### config.mk
export PLATFORM = asap7
export DESIGN_NAME = mem_port_arbiter
export DESIGN_NICKNAME = d
export VERILOG_FILES = /design/src/rtl/mem_port_arbiter.sv
export SDC_FILE = /design/constraint.sdc
export NUM_CORES = 1
export LEC_CHECK = 0
export BUFFER_PORTS_ARGS = -buffer_cell BUFx2_ASAP7_75t_R
export CAP_MARGIN = 0
export CORE_MARGIN = 1.5
export CORE_UTILIZATION = 37
export CORNER = TC
export DETAILED_ROUTE_END_ITERATION = 10
export GPL_ROUTABILITY_DRIVEN = 0
export GPL_TIMING_DRIVEN = 0
export PLACE_DENSITY = 0.85
export SLEW_MARGIN = 20
export SYNTH_ARGS = -nofsm -noshare
export SYNTH_HDL_FRONTEND = slang
export SYNTH_SLANG_ARGS = --single-unit
### constraint.sdc
# times in ps, capacitances in fF
create_clock -name clk -period 360 [get_ports clk]
set_input_delay 72 -clock clk [delete_from_list [all_inputs] [get_ports clk]]
set_output_delay 72 -clock clk [all_outputs]
set_load 1 [all_outputs]
### src/rtl/mem_port_arbiter.sv
// Shares the single-port unified memory between fetch, data stage and the reset/interrupt vector reads.
// Latency: zero; grants and memory controls are combinational from state and requests. Optional macro ARB_FAIR_EN.
// Backpressure: a request that loses sees no grant (if_stall / pipeline holds at MEM); ARB_FAIR_EN caps DM streaks.
module mem_port_arbiter #(
    parameter int ADDR_W        = 8,
    parameter int DATA_W        = 8,
    parameter int RST_VEC_ADDR  = 0,
    parameter int INT_VEC_ADDR  = 1,
    parameter int MAX_DM_STREAK = 4
) (
    input  logic              clk,
    input  logic              rst,
    input  logic              if_req,
    input  logic [ADDR_W-1:0] if_addr,
    output logic              if_gnt,
    output logic              if_stall,
    input  logic              dm_req,
    input  logic              dm_we,
    input  logic [ADDR_W-1:0] dm_addr,
    input  logic [DATA_W-1:0] dm_wdata,
    output logic              dm_gnt,
    input  logic              ivec_req,
    output logic              ivec_ack,
    output logic              pc_load,
    output logic [DATA_W-1:0] pc_vec,
    output logic [ADDR_W-1:0] mem_addr,
    output logic              mem_we,
    output logic [DATA_W-1:0] mem_wdata,
    input  logic [DATA_W-1:0] mem_rdata
);

    typedef enum logic [1:0] {
        RVEC = 2'd0,
        RUN  = 2'd1,
        IVEC = 2'd2
    } state_t;

    state_t state;
    state_t state_nxt;
    logic   fair_force;

`ifdef ARB_FAIR_EN
    localparam int STREAK_W = $clog2(MAX_DM_STREAK + 1);

    logic [STREAK_W-1:0] dm_streak;

    // After MAX_DM_STREAK back-to-back DM wins over a waiting fetch, fetch gets one slot.
    assign fair_force = if_req && (dm_streak == STREAK_W'(MAX_DM_STREAK));

    always_ff @(posedge clk or negedge rst) begin
        if (!rst) begin
            dm_streak <= '0;
        end else if (dm_gnt && if_req) begin
            dm_streak <= dm_streak + STREAK_W'(1);
        end else begin
            dm_streak <= '0;
        end
    end
`else
    assign fair_force = 1'b0;
`endif

    always_ff @(posedge clk or negedge rst) begin
        if (!rst) begin
            state <= RVEC;
        end else begin
            state <= state_nxt;
        end
    end

    always_comb begin
        state_nxt = state;
        if_gnt    = 1'b0;
        dm_gnt    = 1'b0;
        ivec_ack  = 1'b0;
        pc_load   = 1'b0;
        pc_vec    = '0;
        mem_addr  = if_addr;
        mem_we    = 1'b0;
        mem_wdata = '0;
        // Outputs are gated by rst directly so a write in flight dies the instant reset asserts.
        if (!rst) begin
            mem_addr = '0;
        end else begin
            case (state)
                RVEC: begin
                    mem_addr  = ADDR_W'(RST_VEC_ADDR);
                    pc_load   = 1'b1;
                    pc_vec    = mem_rdata;
                    state_nxt = RUN;
                end
                IVEC: begin
                    mem_addr  = ADDR_W'(INT_VEC_ADDR);
                    pc_load   = 1'b1;
                    ivec_ack  = 1'b1;
                    pc_vec    = mem_rdata;
                    state_nxt = RUN;
                end
                default: begin
                    if (fair_force) begin
                        if_gnt = 1'b1;
                    end else if (dm_req) begin
                        dm_gnt    = 1'b1;
                        mem_addr  = dm_addr;
                        mem_we    = dm_we;
                        mem_wdata = dm_wdata;
                    end else if (ivec_req) begin
                        state_nxt = IVEC;
                    end else if (if_req) begin
                        if_gnt = 1'b1;
                    end
                end
            endcase
        end
    end

    assign if_stall = rst & if_req & ~if_gnt;

endmodule

== Word-level counts from Yosys, hierarchy flattened ==
Cells that the tools add are included.
Storage, ports and cells
  register bits after elaboration: 2
  output and inout bits: 30
  input bits: 38
Operators by class
  reduce and logical (&&, ||, !) cells: 4
  mux-type cells: 26
  bitwise gates (word level): 3
  equality and inequality tests: 2
Operators by type and width (count)
  $mux W8: 7
  $pmux W8 S2: 1
  $mux W1: 15
  $mux W2: 3
  $reduce_and A3 Y1: 1
  $and A1 B1 Y1: 2
  $eq A2 B2 Y1 const B: 1
  $logic_not A2 Y1: 1
  $ne A2 B2 Y1 const B: 1
  $reduce_bool A2 Y1: 1
  $reduce_or A2 Y1: 1
  $not A1 Y1: 1

== Logic depth before layout (Yosys ltp) ==
Gate-level depths: netlist of run 1.
  word-level depth: 7
  mapped depth: 5
  depth with buffers taken out: 3

== Worst setup path before layout of run 1 ==
Ideal clock, no wire load.
  path type: input to output
  from: in dm_req
  to: out mem_wdata[0]
  data required time: 288.0 ps
  path slack: 130.5 ps
  stages: 4
  arrival: 157.5 ps
  path through: BUFx4f > AND3x4 > BUFx12f > AND2x4
Between the ends
  longest elaborated chain between the ends: 3
Ends and longest elaborated chain
  from (decl): RTL line 17  | input logic dm_req,
  $mux W8: RTL line 102  | end else if (dm_req) begin
  $mux W8: RTL line 85  | case (state)
  $mux W8: RTL line 82  | if (!rst) begin
  to (decl): RTL line 28  | output logic [DATA_W-1:0] mem_wdata,
No other way between the ends.

== Worst setup path in the final report of run 1 ==
  from: reg state[0]
  to: out mem_wdata[5]
Between the ends
  longest elaborated chain between the ends: 4
Ends and longest elaborated chain
  from (decl): RTL line 38  | state_t state;
  from (signal assigned): RTL line 67  | state <= state_nxt;
  $eq A2 B2 Y1 / $logic_not A2 Y1 (equally long branches): RTL line 85
  $reduce_or A2 Y1 (no line) (*)
  $mux W8 (*): RTL line 85
  $mux W8 (*): RTL line 82
Mark *: on every way between the ends. The rest lies on a longest branch, timed or not.

==> summary.md, run 1 <==
| Metric | Value |
|---|---|
| Outcome | complete, no violations |
| Setup Buffers After CTS | 0 |
| Reg2Reg Depth | 3 |
| Die Wd | 7.380 µm |
| CP Max Fanout | 10 |
| Worst path max stage delay | 59 ps |
| Synth Register Bits | 2 |
| Htree depth | 1 |
| All-layer global routing usage | 6.164% |
| WP data required | 288 ps |
| Root Driver | BUFx2 |
| Crit path depth | 6 |
| Largest net degree at the start of global routing | 11 |
| Slowest cell on crit path | DFFASRHQNx1 |
| Clk sinks | 2 |
| P_leak | 0.01359 µW |
| Slew HR | 82.33% |
| Share of layout cells above drive strength 1 | 77.37% |
| CP startpoint | state[0] |
| Max-Cap Viols | 0 |
| Cell count after synthesis | 66 |
| WP data arrival | 210 ps |
| Clock skew | 0.6437 ps |
| ANT cells | 0 |
| Final Critical Period | 282.2 ps |
| Largest regs | state: 2 flops |
| Setup crit end kind | output pin |
| Commonest non-fill, non-tap cell in the layout | BUFx2 |
| Crit-path cells | BUFx6f, INVx3, AND3x4, BUFx12f, AND2x4, BUFx2 |
| Setup TNS | 0 ps |
| Fmax | 3.544 GHz |
| Area Growth Syn to Fin | 84.82% |
| RR Startpoint | state[0] |
| Wl on M2 | 81 µm |
| # DRC | 0 |
| Final nets | 177 |
| Avg Cell Area, Syn | 0.1076 µm² |
| Crit start category | flop |
| IO Port Bufs | 67 |
| R2R setup slack | 203 ps |
| WL M4 | 39 µm |
| Average wire per standard cell | 1.587 µm |
| First-pass GRT wire length | 401 µm |
| Crit path kind | flop to output pin |
| Layout fillers | 122 |
| Number of setup violations in the final report | 0 |
| Min-Delay Path Class | input pin to async pin |
| Max clock buf depth | 2 |
| Delay-heaviest family, CP | buffers and inverters |
| Initial core utilization | 40.58% |
| TritonCTS clock tree | built |
| Vias | 844 |
| Clock slew at reported path FFs | 7 ps |
| Number of buffers created by CTS | 3 |
| Power Density | 4024 mW/mm² |
| 1st-iter DRT viols | 8 |
| IO Count | 68 |
| Total core area | 17.50 µm² |
| Detailed Route WL | 265 µm |
| Total global routing overflow | 0 |
| Max-slew violation count | 0 |
| Clock latency on the worst-skew pair | 33 ps |
| Post-DP HPWL | 248.7 µm |
| Post-synthesis cell type count | 19 |
| Post_cts resized | 0 |
| Die area | 54.46 µm² |
| DR WL M3 | 111 µm |
| Antenna viol nets, final | 0 |
| YS warnings | 1 |
| Most frequent cells in the layout | BUFx2 (72), AND2x2 (18), AND2x4 (9), AND3x1 (9), AO21x1 (8) |
| CP bufs+invs | 4 |
| Worst r2r dst | state[0] |
| Hold Violations, Final | 0 |
| Period utilisation layout | 78.39% |
| Vias in the first global route | 842 |
| Hold-fix buffers at CTS | 0 |
| Routed vias/inst | 5.054 |
| Share of the yosys chip area belonging to registers | 10.68% |
| Mapped Area | 7.100 µm² |
| Worst hold slack | 35.10 ps |
| Peak supply drop | 1.537 mV |
| Largest Register | state |
| Die Ht | 7.380 µm |
| Rows | 15 |
| Worst setup path end | mem_wdata[5] |
| TritonRoute pass-1 iters | 2 |
| Slew @ Worst Pin | 56.54 ps |
| Max reg flops | 2 |
| RSZ-0062 raised after global routing | no |
==> report_power, final <==
part           internal [µW]  switching, µW
combinational           20.1           12.4
sequential              7.28           1.05
clock                   8.30           3.71
total                   35.7           17.1
==> how the worst min path moves through the flow <==
stage,end,slack [ps],depth (start not counted)
6_report,state[1],35,1
4_1_cts,state[1],35,1
5_1_grt,state[1],34,1
2_1_floorplan,state[0],51,0
3_3_place_gp,state[1],64,1
3_5_place_dp,state[1],65,1
==> synth_stat cells (all sizes together) <==
master / instances / area (µm²)
AND2: 27 / 2.887
AND3: 10 / 0.9914
AO21: 8 / 0.6998
BUF: 5 / 0.6707
INV: 5 / 0.2479
DFFASRHQN: 2 / 0.7582
NAND2: 2 / 0.1750
OR3: 2 / 0.1750
AND5: 1 / 0.1166
AOI21: 1 / 0.1166
OA211: 1 / 0.1166
OA21: 1 / 0.1021
TIEHI: 1 / 0.04374
==> through the flow <==
| step | total power [µW] | worst slack [ps] | std cells | instance area, µm² | util [%] |
|---|---|---|---|---|---|
| finish | 52.80 | 77.80 | 167 | 13.12 | 75.00 |
| global route | 55.55 | 71.03 | 167 | 13.12 | 75.00 |
| CTS | 53.42 | 77.26 | 167 | 13.12 | 75.00 |
| detailed placement | 41.17 | 85.17 | 164 | 12.90 | 73.75 |
| global placement | 40.68 | 87.04 | 164 | 12.90 | 73.75 |
| floorplan | 26.87 | 130.5 | 67 | 7.144 | - |
==> final cells by class <==
cell class | count | area [µm²] | area share [%]
buffer | 5 | 0.6707 | 5.111
clock buffer | 3 | 0.2187 | 1.667
inverter | 5 | 0.2479 | 1.889
multi-input combinational | 53 | 5.380 | 41.00
timing repair buffer | 67 | 4.884 | 37.22
tap | 30 | 0.8748 | 6.667
tie | 2 | 0.08748 | 0.6667
sequential | 2 | 0.7582 | 5.778
==> metal layers <==
metal	share of wire (%)	vias to the layer above	global-route usage, %
M1	-	354	-
M2	31	371	10.23
M3	42	77	11.56
M4	15	42	4.701
M5	12	0	4.052
M6	0	0	0
M7	0	-	0
==> kinds of logic after synthesis <==
logic type | share of synthesized area, %
simple gates | 61.19
compound gates | 14.58
buf+inv | 12.94
flops | 10.68
other cells | 0.6160
Power figures use the tool's default switching activity.
==> run 2, diff against run 1 <==
ABC_AREA = 1   (was not set)
CORE_UTILIZATION = 32   (was 37)
PLACE_DENSITY = 0.76   (was 0.85)
clock period = 232 ps   (was 360 ps; I/O delays follow)
==> summary.md, run 2 <==
| Metric | Value |
|---|---|
| Max-slew violation count | 0 (unchanged) |
| Clock latency on the worst-skew pair | 33 ps (about the same) |
| Crit path kind | flop to output pin |
| Peak supply drop | 3.654 mV (+140%) |
| Max reg flops | 2 (unchanged) |
| RR Startpoint | state[0] |
| Most frequent cells in the layout | BUFx2 (44), BUFx3 (30), AND3x1 (15), AND2x2 (14), BUFx6f (10) |
| Delay-heaviest family, CP | flip-flops |
| Power Density | 13,840 mW/mm² (+240%) |
| Die Wd | 7.900 µm (+7.0%) |
| Most frequent cells after synthesis | AND3x1 (15), AND2x2 (14), INVx1 (7), OA21x2 (7), NAND2x1 (6) |
| YS warnings | 1 (unchanged) |
| Most common cell on crit path | BUFx3 |
| Worst Slack Setup Final | -18.95 ps (-96.75 ps) |
| Number of setup violations in the final report | 27 (+27) |
| Failing checks | negative setup slack |
| Fmax | 3.985 GHz |
| Average wire per standard cell | 1.638 µm (+3.2%) |
| ANT cells | 0 (unchanged) |
| Cell count after synthesis | 75 (+14%) |
| Post-DP Area | 13.60 µm² (+5.4%) |
| Htree depth | 1 (unchanged) |
| Number of buffers created by CTS | 3 (unchanged) |
| Max clock buf depth | 2 (unchanged) |
| Routed vias/inst | 5.090 (+0.72%) |
| 1st-iter DRT viols | 10 (+2) |
| Setup crit end kind | output pin |
| Slew @ Worst Pin | 71.13 ps (+14.59 ps) |
| Worst path max stage delay | 73 ps (+15 ps) |
| CP Max Fanout | 3 (-7) |
| Largest net degree at the start of global routing | 11 (unchanged) |
| Vias | 957 (+13%) |
| Most numerous cell in the Yosys netlist | AND3x1 |
| Synth async-reset ratio | 100.0% (unchanged) |
| Vias in the first global route | 1,027 (+22%) |
| All-layer global routing usage | 6.079% (-0.084 points) |
| Total global routing overflow | 0 (unchanged) |
| Rows | 17 (+2) |
| Root Driver | BUFx2 |
| Area leader, netlist | AND3x1 |
| Slowest cell on crit path | DFFASRHQNx1 |
| Share of layout cells above drive strength 1 | 74.03% (-3.3 points) |
| Antenna viol nets, final | 0 (unchanged) |
| Design Power | 214.9 µW (+310%) |
| Detailed Route WL | 308 µm (+16%) |
| Largest regs | state: 2 flops |
| Post-synthesis cell type count | 19 (unchanged) |
| P_leak | 0.01640 µW (+21%) |
| Layout fillers | 155 (+27%) |
| Synth top area cells | AND3x1 (17%), AND2x2 (16%), DFFASRHQNx1 (9.9%), OA21x2 (9.3%), AND3x4 (8.0%) |
| Initial core utilization | 34.45% (-6.1 points) |
| Hold-fix buffers at CTS | 0 (unchanged) |
| Reg2Reg Depth | 6 (+3) |
| Crit-path cells | BUFx3, AND2x4, NAND2x2, OAI21x1, BUFx3 |
| Slew HR | 77.77% (-4.6 points) |
| Outcome | complete, but fails checks |
| Synth Register Bits | 2 (unchanged) |
| Clk sinks | 2 (unchanged) |
| RSZ-0062 raised after global routing | yes |
| Largest Register | state |
| Worst r2r dst | state[1] |
| IO Port Bufs | 67 (unchanged) |
| Period utilisation layout | 108.2% |
| Worst hold slack | 4.683 ps (-30.41 ps) |
| # DRC | 0 (unchanged) |
| Top_reg_cell synth | DFFASRHQNx1 |
| Clock skew | 0.5924 ps (-0.05129 ps) |
| Share of the yosys chip area belonging to registers | 9.867% (-0.81 points) |
| First-pass GRT wire length | 471 µm (+17%) |
| Post-route cell area | 15.53 µm² (+18%) |
| Final nets | 194 (+9.6%) |
| Top cell type's share of synthesized area | 17.08% (-5.1 points) |
| Post-DP HPWL | 257.2 µm (+3.4%) |
| IO Count | 68 (unchanged) |
| CP bufs+invs | 2 (-2) |
| Crit start category | flop |
| Avg Cell Area, Syn | 0.1025 µm² (-4.8%) |
| Mapped Area | 7.684 µm² (+8.2%) |
| R2R setup slack | 30 ps (-172 ps) |
| Die Ht | 7.900 µm (+7.0%) |
| Die area | 62.41 µm² (+15%) |
| WP data required | 186 ps (-102 ps) |
| TritonRoute pass-1 iters | 2 (unchanged) |
| Final Critical Period | 250.9 ps |
| Min-Delay Path Class | input pin to async pin |
| Area Growth Syn to Fin | 102.1% |
| Commonest non-fill, non-tap cell in the layout | BUFx2 |
| WP data arrival | 205 ps (-6 ps) |
| Max-Cap Viols | 0 (unchanged) |
| Clock slew at reported path FFs | 7 ps (about the same) |
| Hold Violations, Final | 0 (unchanged) |
| Total core area | 22.31 µm² (+28%) |
| TritonCTS clock tree | built |
-- run 2: cell types whose count changed after synthesis, moves of 2 or more --
cell	change
AND2x2	-4
AND2x4	-8
AND3x1	+6
AND3x4	+2
AO21x1	-8
BUFx3	+2
INVx1	+3
NAND2x1	+4
NOR2x1	+4
OA21x2	+6
OAI21x1	+4
OR3x1	-2
-- run 2: how the worst max path moves through the flow --
stage,from,end,cells after the start
after floorplan,state[0],if_gnt,3
after global placement,rst,mem_wdata[3],7
after detailed placement,rst,mem_wdata[5],7
after CTS,state[0],mem_addr[0],5
after global routing,state[0],mem_addr[0],5
final,state[0],mem_addr[0],5
-- run 2: final cells by class --
type | count | area, µm² | area share, %
inverter | 8 | 0.4082 | 2.629
sequential | 2 | 0.7582 | 4.883
tie | 2 | 0.08748 | 0.5634
timing repair buffer | 75 | 6.401 | 41.22
multi-input combinational | 58 | 5.992 | 38.59
clock buffer | 3 | 0.2187 | 1.408
buffer | 6 | 0.6707 | 4.319
tap | 34 | 0.9914 | 6.385
-- run 2: cell families after synthesis --
family	synth area share (%)
buf+inv	13.09
compound gates	16.89
flops	9.867
simple gates	59.58
other cells	0.5693
-- run 2: metrics by stage --
| step | setup WS [ps] | std cells | util, % | setup TNS, ps |
|---|---|---|---|---|
| floorplan | 21.49 | 76 | - | 0 |
| global placement | -3.702 | 177 | 60.98 | -11.90 |
| detailed placement | -5.663 | 177 | 60.98 | -25.43 |
| CTS | -20.06 | 188 | 69.48 | -357.1 |
| global route | -25.56 | 188 | 69.61 | -469.7 |
| finish | -18.95 | 188 | 69.61 | -292.7 |
-- run 2: repair_timing --
| action | CTS | global route |
|---|---|---|
| pin swaps | 1 | 2 |
| setup endpoints to repair | 29 | 29 |
| resized for setup | 39 | 2 |
| cloned | 1 | 0 |
| setup buffers | 7 | 0 |
-- run 2: power by group --
part | internal, µW | switching [µW]
Combinational | 102 | 72.3
Clock | 12.9 | 5.83
Sequential | 16.8 | 4.84
-- run 2: layer usage --
layer	vias to the layer above	GRT usage (%)	routed length, µm
M7	-	0	0
M6	0	0	0
M5	0	3.123	27
M4	28	4.710	64
M3	87	11.50	121
M2	443	10.74	95
M1	399	-	-
